===== src/rtl/zebra_pkg.sv =====
// Shared types and helpers for the zebra rule checker: rule/result encodings,
// classic-puzzle value names and a rule-word packer sized for the default build.
package zebra_pkg;

    localparam int DEF_N_HOUSES = 5;
    localparam int DEF_N_ATTR   = 5;
    localparam int DEF_N_RULES  = 16;
    localparam int DEF_VAL_W    = $clog2(DEF_N_HOUSES);
    localparam int DEF_ATTR_W   = $clog2(DEF_N_ATTR);
    localparam int DEF_RULE_W   = 3 + 2 * DEF_ATTR_W + 2 * DEF_VAL_W;

    typedef enum logic [1:0] {
        RT_SAME     = 2'd0,
        RT_RIGHT_OF = 2'd1,
        RT_NEXT_TO  = 2'd2,
        RT_AT_POS   = 2'd3
    } rule_type_e;

    typedef enum logic [1:0] {
        RC_PASS      = 2'd0,
        RC_PERM_ERR  = 2'd1,
        RC_FRAME_ERR = 2'd2,
        RC_RULE_FAIL = 2'd3
    } res_code_e;

    // Attribute column indices of the classic puzzle
    localparam logic [DEF_ATTR_W-1:0] ATTR_NATION = DEF_ATTR_W'(0);
    localparam logic [DEF_ATTR_W-1:0] ATTR_COLOR  = DEF_ATTR_W'(1);
    localparam logic [DEF_ATTR_W-1:0] ATTR_PET    = DEF_ATTR_W'(2);
    localparam logic [DEF_ATTR_W-1:0] ATTR_DRINK  = DEF_ATTR_W'(3);
    localparam logic [DEF_ATTR_W-1:0] ATTR_CIGG   = DEF_ATTR_W'(4);

    typedef enum logic [DEF_VAL_W-1:0] {
        NAT_ENGLISH, NAT_SPAIN, NAT_UKRAIN, NAT_NORWAY, NAT_JAPAN
    } nation_key;

    typedef enum logic [DEF_VAL_W-1:0] {
        COL_RED, COL_GREEN, COL_IVORY, COL_YELLOW, COL_BLUE
    } color_key;

    typedef enum logic [DEF_VAL_W-1:0] {
        PET_DOG, PET_SNAIL, PET_FOX, PET_HORSE, PET_ZEBRA
    } pet_key;

    typedef enum logic [DEF_VAL_W-1:0] {
        DRK_COFFEE, DRK_TEA, DRK_MILK, DRK_JUICE, DRK_WATER
    } drink_key;

    typedef enum logic [DEF_VAL_W-1:0] {
        CIG_OLDGOLD, CIG_KOOLS, CIG_CHESTERFIELD, CIG_LUCKY, CIG_PARLIAMENT
    } cigg_key;

    // Builds a rule word {en, type, attr_a, val_a, attr_b, val_b}
    function automatic logic [DEF_RULE_W-1:0] rule_pack(
        input logic                  en,
        input rule_type_e            rtype,
        input logic [DEF_ATTR_W-1:0] attr_a,
        input logic [DEF_VAL_W-1:0]  val_a,
        input logic [DEF_ATTR_W-1:0] attr_b,
        input logic [DEF_VAL_W-1:0]  val_b
    );
        return {en, rtype, attr_a, val_a, attr_b, val_b};
    endfunction

endpackage


===== src/rtl/zebra_rule_eval.sv =====
// Combinational evaluation of one clue against the looked-up house positions.
// Disabled rules always pass; an enabled rule naming an attribute or value
// outside the grid is treated as failing so a malformed encoding is reported.
module zebra_rule_eval
    import zebra_pkg::*;
#(
    parameter int  N_HOUSES = DEF_N_HOUSES,
    parameter int  N_ATTR   = DEF_N_ATTR,
    localparam int VAL_W    = $clog2(N_HOUSES),
    localparam int ATTR_W   = $clog2(N_ATTR),
    localparam int RULE_W   = 3 + 2 * ATTR_W + 2 * VAL_W
) (
    input  logic [RULE_W-1:0] rule,
    input  logic [VAL_W-1:0]  pa,
    input  logic [VAL_W-1:0]  pb,
    output logic              pass
);

    localparam logic [ATTR_W:0] ATTR_LIM = (ATTR_W + 1)'(N_ATTR);
    localparam logic [VAL_W:0]  VAL_LIM  = (VAL_W + 1)'(N_HOUSES);
    localparam logic [VAL_W:0]  ONE      = (VAL_W + 1)'(1);

    logic              en;
    rule_type_e        rtype;
    logic [ATTR_W-1:0] attr_a;
    logic [VAL_W-1:0]  val_a;
    logic [ATTR_W-1:0] attr_b;
    logic [VAL_W-1:0]  val_b;
    logic              a_ok;
    logic              b_ok;
    logic [VAL_W:0]    pa_x;
    logic [VAL_W:0]    pb_x;

    assign val_b  = rule[VAL_W-1:0];
    assign attr_b = rule[VAL_W +: ATTR_W];
    assign val_a  = rule[VAL_W + ATTR_W +: VAL_W];
    assign attr_a = rule[2 * VAL_W + ATTR_W +: ATTR_W];
    assign rtype  = rule_type_e'(rule[2 * VAL_W + 2 * ATTR_W +: 2]);
    assign en     = rule[RULE_W-1];

    assign a_ok = ({1'b0, attr_a} < ATTR_LIM) && ({1'b0, val_a} < VAL_LIM);
    assign b_ok = ({1'b0, attr_b} < ATTR_LIM) && ({1'b0, val_b} < VAL_LIM);

    // Positions widened by one bit so pa+1 never wraps at the right edge
    assign pa_x = {1'b0, pa};
    assign pb_x = {1'b0, pb};

    // Apply the relation selected by the rule type
    always_comb begin
        pass = 1'b1;
        if (en) begin
            case (rtype)
                RT_SAME:     pass = a_ok && b_ok && (pa == pb);
                RT_RIGHT_OF: pass = a_ok && b_ok && (pb_x == pa_x + ONE);
                RT_NEXT_TO:  pass = a_ok && b_ok &&
                                    ((pb_x == pa_x + ONE) || (pa_x == pb_x + ONE));
                RT_AT_POS:   pass = a_ok && (pa == val_b);
                default:     pass = 1'b0;
            endcase
        end
    end

endmodule


===== config.mk =====
export PLATFORM = ihp-sg13g2
export DESIGN_NAME = zebra_rule_eval
export DESIGN_NICKNAME = d
export VERILOG_FILES = /design/src/rtl/zebra_pkg.sv /design/src/rtl/zebra_rule_eval.sv
export SDC_FILE = /design/constraint.sdc
export NUM_CORES = 1
export LEC_CHECK = 0
export ABC_AREA = 1
export BUFFER_PORTS_ARGS = -buffer_cell sg13g2_buf_2
export CORE_AREA = 24 24 87 90
export DETAILED_ROUTE_END_ITERATION = 12
export DIE_AREA = 0 0 111 114
export PLACE_DENSITY = 0.3
export SYNTH_ARGS = -nofsm -noshare
export SYNTH_HDL_FRONTEND = slang
export SYNTH_SLANG_ARGS = --single-unit
export TNS_END_PERCENT = 50

===== constraint.sdc =====
create_clock -name vclk -period 0.8
set_input_delay 0.16 -clock vclk [all_inputs]
set_output_delay 0.16 -clock vclk [all_outputs]
set_load 0.01 [all_outputs]

===== ihp-sg13g2_excerpts/config.mk =====
# Excerpt of ihp-sg13g2/config.mk
# A value set with ?= is a default, which the design's own settings replace.
export DONT_USE_CELLS += \
sg13g2_lgcp_1 \
sg13g2_sighold \
sg13g2_slgcp_1 \
sg13g2_dfrbp_2
export CORE_MARGIN ?= 17.5
export PLACE_DENSITY ?= 0.65
export MIN_ROUTING_LAYER    ?= Metal2
export MAX_ROUTING_LAYER    ?= Metal5

===== ihp-sg13g2_excerpts/tech.lef =====
# Excerpt of ihp-sg13g2/lef/sg13g2_tech.lef
LAYER Metal2
  TYPE ROUTING ;
  DIRECTION VERTICAL ;
  PITCH 0.48 ;
  WIDTH 0.20 ;
END Metal2
LAYER Metal3
  TYPE ROUTING ;
  DIRECTION HORIZONTAL ;
  PITCH 0.42 ;
  WIDTH 0.20 ;
END Metal3
LAYER Metal4
  TYPE ROUTING ;
  DIRECTION VERTICAL ;
  PITCH 0.48 ;
  WIDTH 0.20 ;
END Metal4
LAYER Metal5
  TYPE ROUTING ;
  DIRECTION HORIZONTAL ;
  PITCH 0.42 ;
  WIDTH 0.20 ;
END Metal5
# Excerpt of ihp-sg13g2/lef/sg13g2_stdcell.lef
SITE CoreSite
  CLASS CORE ;
  SIZE 0.48 BY 3.78 ;
END CoreSite

===== ihp-sg13g2_excerpts/setRC.tcl =====
# Excerpt of ihp-sg13g2/setRC.tcl
# Resistance in kohm and capacitance in pF, per um of wire. Final timing uses extracted values instead.
set_layer_rc -layer Metal2 -resistance 2.53519E-03 -capacitance 1.69121E-04
set_layer_rc -layer Metal3 -resistance 1.54329E-03 -capacitance 1.82832E-04
set_layer_rc -layer Metal4 -resistance 6.31424E-04 -capacitance 1.66454E-04
set_layer_rc -layer Metal5 -resistance 6.84051E-04 -capacitance 8.57431E-05
set_wire_rc -signal -resistance 2.07259E-03 -capacitance 1.73072E-04
set_wire_rc -clock -resistance 2.48603E-03 -capacitance 1.44812E-04

===== ihp-sg13g2_excerpts/cells.lib =====
/* Excerpt of the cell library that the flow read, with its values unchanged. It holds, for a
   selection of cell families, the type with the most instances after synthesis. Some cells of the
   worst setup path after synthesis are included. Delay tables are given for some arcs of that path,
   cut to the rows and columns near its slews and loads. Of an arc's conditions, only those that set
   its delay on the path are kept. Further tables are examples, with their first few index points
   only. Other cells, attributes and tables are omitted. */
/* ihp-sg13g2/lib/sg13g2_stdcell_typ_1p20V_25C.lib */
library (sg13g2_stdcell_typ_1p20V_25C) {
  delay_model : table_lookup;
  capacitive_load_unit (1,pf);
  leakage_power_unit : "1pW";
  time_unit : "1ns";
  voltage_unit : "1V";
  nom_temperature : 25;
  nom_voltage : 1.2;
  operating_conditions (sg13g2_stdcell_typ_1p20V_25C) {
    process : 1;
    temperature : 25;
    voltage : 1.2;
  }
  power_lut_template (POWER_7x7ds1) {
    variable_1 : input_transition_time;
    variable_2 : total_output_net_capacitance;
  }
  lu_table_template (TIMING_DELAY_7x7ds1) {
    variable_1 : input_net_transition;
    variable_2 : total_output_net_capacitance;
  }
  cell (sg13g2_inv_1) {
    area : 5.4432;
    cell_leakage_power : 63.0032;
    pin (Y) {
      direction : "output";
      function : "!(A)";
    }
    pin (A) {
      direction : "input";
      capacitance : 0.00286745;
      rise_capacitance : 0.0029192;
      fall_capacitance : 0.00281571;
    }
  }
  cell (sg13g2_nand2_1) {
    area : 7.2576;
    cell_leakage_power : 81.2456;
    pin (Y) {
      direction : "output";
      function : "!(A*B)";
      timing () {
        related_pin : "A";
        timing_sense : negative_unate;
        timing_type : combinational;
        cell_rise (TIMING_DELAY_7x7ds1) {
          index_1 ("0.0186, 0.0966");
          index_2 ("0.001, 0.0234");
          values ( \
            "0.022718, 0.0868603", \
            "0.0437056, 0.129513" \
          );
        }
        cell_fall (TIMING_DELAY_7x7ds1) {
          index_1 ("0.0186, 0.0966");
          index_2 ("0.001, 0.0234");
          values ( \
            "0.0301493, 0.124142", \
            "0.0529312, 0.165599" \
          );
        }
      }
      internal_power () {
        related_pin : "B";
        rise_power (POWER_7x7ds1) {
          index_1 ("0.0186, 0.0966");
          index_2 ("0.001, 0.0234");
          values ( \
            "0.00191815, 0.00206323", \
            "0.00176814, 0.00192937" \
          );
        }
      }
    }
    pin (A) {
      direction : "input";
      capacitance : 0.00288593;
      rise_capacitance : 0.00292764;
      fall_capacitance : 0.00284422;
    }
    pin (B) {
      direction : "input";
      capacitance : 0.00297812;
      rise_capacitance : 0.00309603;
      fall_capacitance : 0.0028602;
    }
  }
  cell (sg13g2_nand3_1) {
    area : 9.072;
    pin (Y) {
      direction : "output";
      function : "!(A*B*C)";
      timing () {
        related_pin : "B";
        timing_sense : negative_unate;
        timing_type : combinational;
        cell_fall (TIMING_DELAY_7x7ds1) {
          index_1 ("0.0186, 0.0966, 0.174");
          index_2 ("0.001, 0.0234");
          values ( \
            "0.0533148, 0.188643", \
            "0.0793009, 0.223065", \
            "0.0964369, 0.254611" \
          );
        }
      }
    }
    pin (A) {
      direction : "input";
      capacitance : 0.00287977;
      rise_capacitance : 0.00291574;
      fall_capacitance : 0.0028438;
    }
    pin (B) {
      direction : "input";
      capacitance : 0.00300949;
      rise_capacitance : 0.00311491;
      fall_capacitance : 0.00290407;
    }
    pin (C) {
      direction : "input";
      capacitance : 0.00297917;
      rise_capacitance : 0.00310025;
      fall_capacitance : 0.00285809;
    }
  }
  cell (sg13g2_nor2_1) {
    area : 7.2576;
    cell_leakage_power : 82.9235;
    pin (Y) {
      direction : "output";
      function : "!(A+B)";
      timing () {
        related_pin : "A";
        timing_sense : negative_unate;
        timing_type : combinational;
        cell_fall (TIMING_DELAY_7x7ds1) {
          index_1 ("0.0186, 0.0966, 0.174");
          index_2 ("0.001, 0.0234, 0.039");
          values ( \
            "0.025147, 0.0766595, 0.111257", \
            "0.0514367, 0.123247, 0.160424", \
            "0.0665129, 0.158645, 0.202051" \
          );
        }
      }
    }
    pin (A) {
      direction : "input";
      capacitance : 0.00304068;
      rise_capacitance : 0.00301218;
      fall_capacitance : 0.00306918;
    }
    pin (B) {
      direction : "input";
      capacitance : 0.00291906;
      rise_capacitance : 0.00299277;
      fall_capacitance : 0.00284534;
    }
  }
  cell (sg13g2_xnor2_1) {
    area : 14.5152;
    pin (Y) {
      direction : "output";
      function : "!(A^B)";
      timing () {
        related_pin : "A";
        timing_sense : positive_unate;
        timing_type : combinational;
        when : "B";
        cell_fall (TIMING_DELAY_7x7ds1) {
          index_1 ("0.0186, 0.0966");
          index_2 ("0.001, 0.0234, 0.039");
          values ( \
            "0.071193, 0.16795, 0.232227", \
            "0.106734, 0.203694, 0.26812" \
          );
        }
      }
    }
    pin (A) {
      direction : "input";
      capacitance : 0.00562179;
      rise_capacitance : 0.00565498;
      fall_capacitance : 0.0055886;
    }
    pin (B) {
      direction : "input";
      capacitance : 0.00508831;
      rise_capacitance : 0.00510961;
      fall_capacitance : 0.00506701;
    }
  }
}

The excerpt's cells in the synthesized netlist
{"cell": "nand2_1", "n": 19, "total_area_um2": 137.9}
{"cell": "nor2_1", "n": 8, "total_area_um2": 58.1}
{"cell": "inv_1", "n": 6, "total_area_um2": 32.7}
{"cell": "xnor2_1", "n": 5, "total_area_um2": 72.6}
{"cell": "nand3_1", "n": 3, "total_area_um2": 27.2}
{"cell": "types not in the excerpt (8)", "n": 12, "total_area_um2": 123.4}
{"cell": "total", "n": 53, "total_area_um2": 451.8}

Cell delays on the worst setup path before layout
Ideal clock, no wire load.
{"block": "synth_launch", "kind": "input to output", "input_arrival_ns": 0.1600}
{"cell": "xnor2_1", "pins": "A->Y", "edge_in_out": "fall->fall", "in_slew_ns": 0.0000, "fanout": 3, "load_pF": 0.0086, "arc_delay_ns": 0.0955}
{"cell": "nor2b_1", "pins": "A->Y", "edge_in_out": "fall->rise", "in_slew_ns": 0.0706, "fanout": 1, "load_pF": 0.0030, "arc_delay_ns": 0.0633}
{"cell": "nor2_1", "pins": "A->Y", "edge_in_out": "rise->fall", "in_slew_ns": 0.0540, "fanout": 1, "load_pF": 0.0028, "arc_delay_ns": 0.0421}
{"cell": "nand2_1", "pins": "A->Y", "edge_in_out": "fall->rise", "in_slew_ns": 0.0269, "fanout": 1, "load_pF": 0.0031, "arc_delay_ns": 0.0312}
{"cell": "nand3_1", "pins": "B->Y", "edge_in_out": "rise->fall", "in_slew_ns": 0.0287, "fanout": 1, "load_pF": 0.0028, "arc_delay_ns": 0.0679}
{"cell": "nand2_1", "pins": "A->Y", "edge_in_out": "fall->rise", "in_slew_ns": 0.0499, "fanout": 1, "load_pF": 0.0029, "arc_delay_ns": 0.0374}
{"cell": "nand2_1", "pins": "A->Y", "edge_in_out": "rise->fall", "in_slew_ns": 0.0287, "fanout": 1, "load_pF": 0.0028, "arc_delay_ns": 0.0410}
{"cell": "nand2_1", "pins": "A->Y", "edge_in_out": "fall->rise", "in_slew_ns": 0.0308, "fanout": 1, "load_pF": 0.0029, "arc_delay_ns": 0.0318}
{"cell": "nand2_1", "pins": "A->Y", "edge_in_out": "rise->fall", "in_slew_ns": 0.0298, "fanout": 1, "load_pF": 0.0100, "arc_delay_ns": 0.0722}
{"block": "synth_capture", "arrival_time_ns": 0.6425, "t_required_ns": 0.6400, "slack_ns": -0.0025}

==> results.md <==
- The floorplan step defined a die boundary enclosing roughly 0.013 mm^2.
- The remaining max-slew budget at the tightest pin is 94.7%.
- The first global-routing pass estimated around 2.5 mm of wire.
- The commonest cells after synthesis are sg13g2_nand2_1 (19), sg13g2_nor2_1 (8), sg13g2_inv_1 (6).
- The synthesized net count is 74.
- The region available for standard cell placement spans between 0.003 and 0.004 mm^2.
- Summed over all instances, the cell type with the most area after synthesis is sg13g2_nand2_1.
- The smallest clock period supported by the final layout is computed as about 1000 ps.
- The number of distinct library cells after synthesis is 13.
- The detail route stage leaves a number of antenna-violating nets equal to 0.
- The routed layout has 360 vias.
- The final count of hold timing violations was 0.
- The area growth from synthesis to layout is 79.5%.
- In the finished design the tool counted flip-flops and latches totalling 0.
- The setup path with the least slack is of type input port to output port.
- The Metal3 wirelength from detailed routing is 658 um.
- The pin count of the biggest net entering global routing is 5.
- The inserted tap cell count is 0.
- The initial cell density of the core is a little under an eighth.
- The count of port buffers added during placement is 22.
- Synthesis handed over a netlist of 53 instances.
- The fraction of layout instances using a drive strength above 1 is between 40% and 50%.
- The startpoint kind of the worst setup timing path is an input port.
- The share of the Yosys chip area taken by registers is 0%.
- Once detailed placement completed, the half-perimeter wirelength came to about 1.5 mm.
- Of the post-synthesis cell area, the dominant cell type holds a little under a third.
- After detailed placement, the design holds a cell count of just over 80.
- The total number of yosys warnings is 0.
- The total of clock buffers placed in the layout is 0.
- The pre-antenna-repair detailed-routing pass consisted of 3 iterations.
- For this block, the routed nets add up to between 1.5 and 2 mm of wire.
- At the pin with the least slew margin, the transition time is 132 ps.
- Net switching is between 40% and 50% of the power.
- In the final routing, the length of wire on Metal2 measures about 950 um.
- The initial antenna violation count is 0.
- From bottom edge to top edge, the die measures ~110 um.
- The post-placement setup slack is -244 ps.
- The count of endpoints failing setup in the final report is 1.
- Summed over all cells, the static leakage comes to roughly 190 nW.
- The max-fanout violation count is 0.
- The routed wire length per instance is about 20 um.
- Summed over all layers, the global routing overflow is 0.
- The weighted congestion at the end of routability-driven global placement is approximately 0.48.
- Once layout is complete, the cells apart from fillers number just over 80.
- The final reports fail on setup timing.
- The cell area after layout is between 800 and 900 um^2.
- Max-cap violations in this run came to 0.
- The number of primary I/O pins is 22.
- The post-detailed-route via-to-cell ratio is approximately 4.4.
- The final layout contains ~110 nets.
- Cell internal power was estimated by the tool at ~0.088 mW.
- The worst path setup slack after routing is -211 ps.
- Of the total power, registers draw 0%.
- The cell area after synthesis is 452 um^2.
- The main power-consuming group is combinational cells.
- In the post-synthesis netlist, the biggest area contributors are sg13g2_nand2_1 (31%), sg13g2_xnor2_1 (16%), sg13g2_nor2_1 (13%), sg13g2_o21ai_1 (8.0%), sg13g2_inv_1 (7.2%).
- The number of slew-limit violations in the final report is 0.
- The floorplan step set the die width to ~110 um.
- Global routing used between 1.5 and 2% of the available tracks.
- The analysis attributes to net switching a power of 0.0667 mW.
- The final total power is 0.155 mW.
- The via count of the first global-routing pass is between 400 and 500.
- The total cell area at the placement stage is approximately 700 um^2.
- The antenna diode count is 0.
- The timing-limited maximum frequency is ~990 MHz.
- Among all cell types in the netlist, the one instantiated most often is sg13g2_nand2_1.
- For this design the ratio of total power to cell area is between 150 and 200 mW/mm^2.
- The run finished, with violations left.
- The share of the clock period used by the worst path is 126%.
- In this run the mean area of a mapped cell was 8.52 um^2.
- For the worst setup path, the data required time is ~640 ps.
- Combinational logic is responsible for 99.9% of the overall power.
- Power attributed to sequential cells is 0 mW.
- The iteration-0 DRC count of the detailed router is 23.
- The power attributed to combinational cells is 0.154 mW.
- The initialized floorplan defines 16 standard-cell rows.
- Buffers inserted to repair hold after CTS numbered 0.
- For this run, the share of the core covered by cells in the final layout is between 20% and 30%.
- The worst-case IR drop observed on VDD is just over 500 uV.
- For the worst setup path, the data arrival time is 850 ps.
- The sum of Metal4 wire segment lengths after detailed routing is 0 um.
- Setup repair after global routing could not meet its margin everywhere.
- The worst setup path is captured at an output port.
- For this run, design rule violations remaining after detail routing come to 0.
- The min-delay analysis places its worst path in the category input port to output port.
- The maximum net fanout on the critical path is 3.
- Across the whole layout, storage elements account for 0 um^2.
==> cells by family after synthesis <==
| family | share of synthesized area (%) |
|---|---|
| buf+inv | 7.23 |
| simple gates | 63.5 |
| compound gates | 10.0 |
| xor+xnor | 19.3 |
==> layout by cell type (no fill, tap or decap) <==
master	count
sg13g2_buf_16	1
sg13g2_buf_2	18
sg13g2_nor2b_1	1
sg13g2_buf_1	7
sg13g2_buf_4	1
sg13g2_xnor2_1	5
sg13g2_a21oi_1	1
sg13g2_nor2_1	7
sg13g2_and2_1	1
sg13g2_xor2_1	1
sg13g2_inv_2	1
sg13g2_nand2b_1	1
sg13g2_o21ai_1	4
sg13g2_nand2_1	10
sg13g2_nand3_1	3
sg13g2_nor2_2	2
sg13g2_nor2b_2	2
sg13g2_nand2_2	9
sg13g2_inv_1	5
sg13g2_buf_8	2
==> metrics by stage <==
step                setup TNS (ps)  hold slack (ps)
floorplan                        0              351
global placement              -244              490
detailed placement            -244              491
CTS                           -207              491
global route                  -298              495
finish                        -211              486
==> cell type report <==
type	instances	area [um^2]
fillers	293	2990
inverters	6	34.5
multi-input cells	47	455
repair buffers	29	321
==> final timing paths <==
kind	startpoint	end	slack, ps	depth (start not counted)
worst max-delay path	pb[0]	pass	-210	11
worst min-delay path	rule[14]	pass	490	3
==> layer usage <==
metal   GRT usage, %  vias up  share of wire [%]
Metal5             0        -                  0
Metal1             -      220                  -
Metal2          4.78      140                 59
Metal3          2.67        0                 41
Metal4             0        0                  0
==> power groups by stage <==
stage | combinational (mW) | clock (mW) | sequential (mW)
3_5_place_dp | 0.127 | 0 | 0
3_3_place_gp | 0.128 | 0 | 0
4_1_cts | 0.144 | 0 | 0
2_1_floorplan | 0.0629 | 0 | 0
5_1_grt | 0.173 | 0 | 0
==> critical path, stage by stage <==
cell and delay (ps):
sg13g2_buf_2 70, sg13g2_nor2b_2 90, sg13g2_buf_1 70, sg13g2_nor2_1 60
sg13g2_nand3_1 90, sg13g2_nand3_1 60, sg13g2_nand2_1 60, sg13g2_nand2_2 40
sg13g2_nand2_2 40, sg13g2_nand2_2 30, sg13g2_buf_2 80
==> what timing repair did <==
item                                    in CTS  in global routing
setup buffers                                0                  1
resized for setup                            6                  9
endpoints found under the setup margin       1                  1
pin swaps                                    6                  2
No activity file was read; power rests on OpenSTA's default activity.
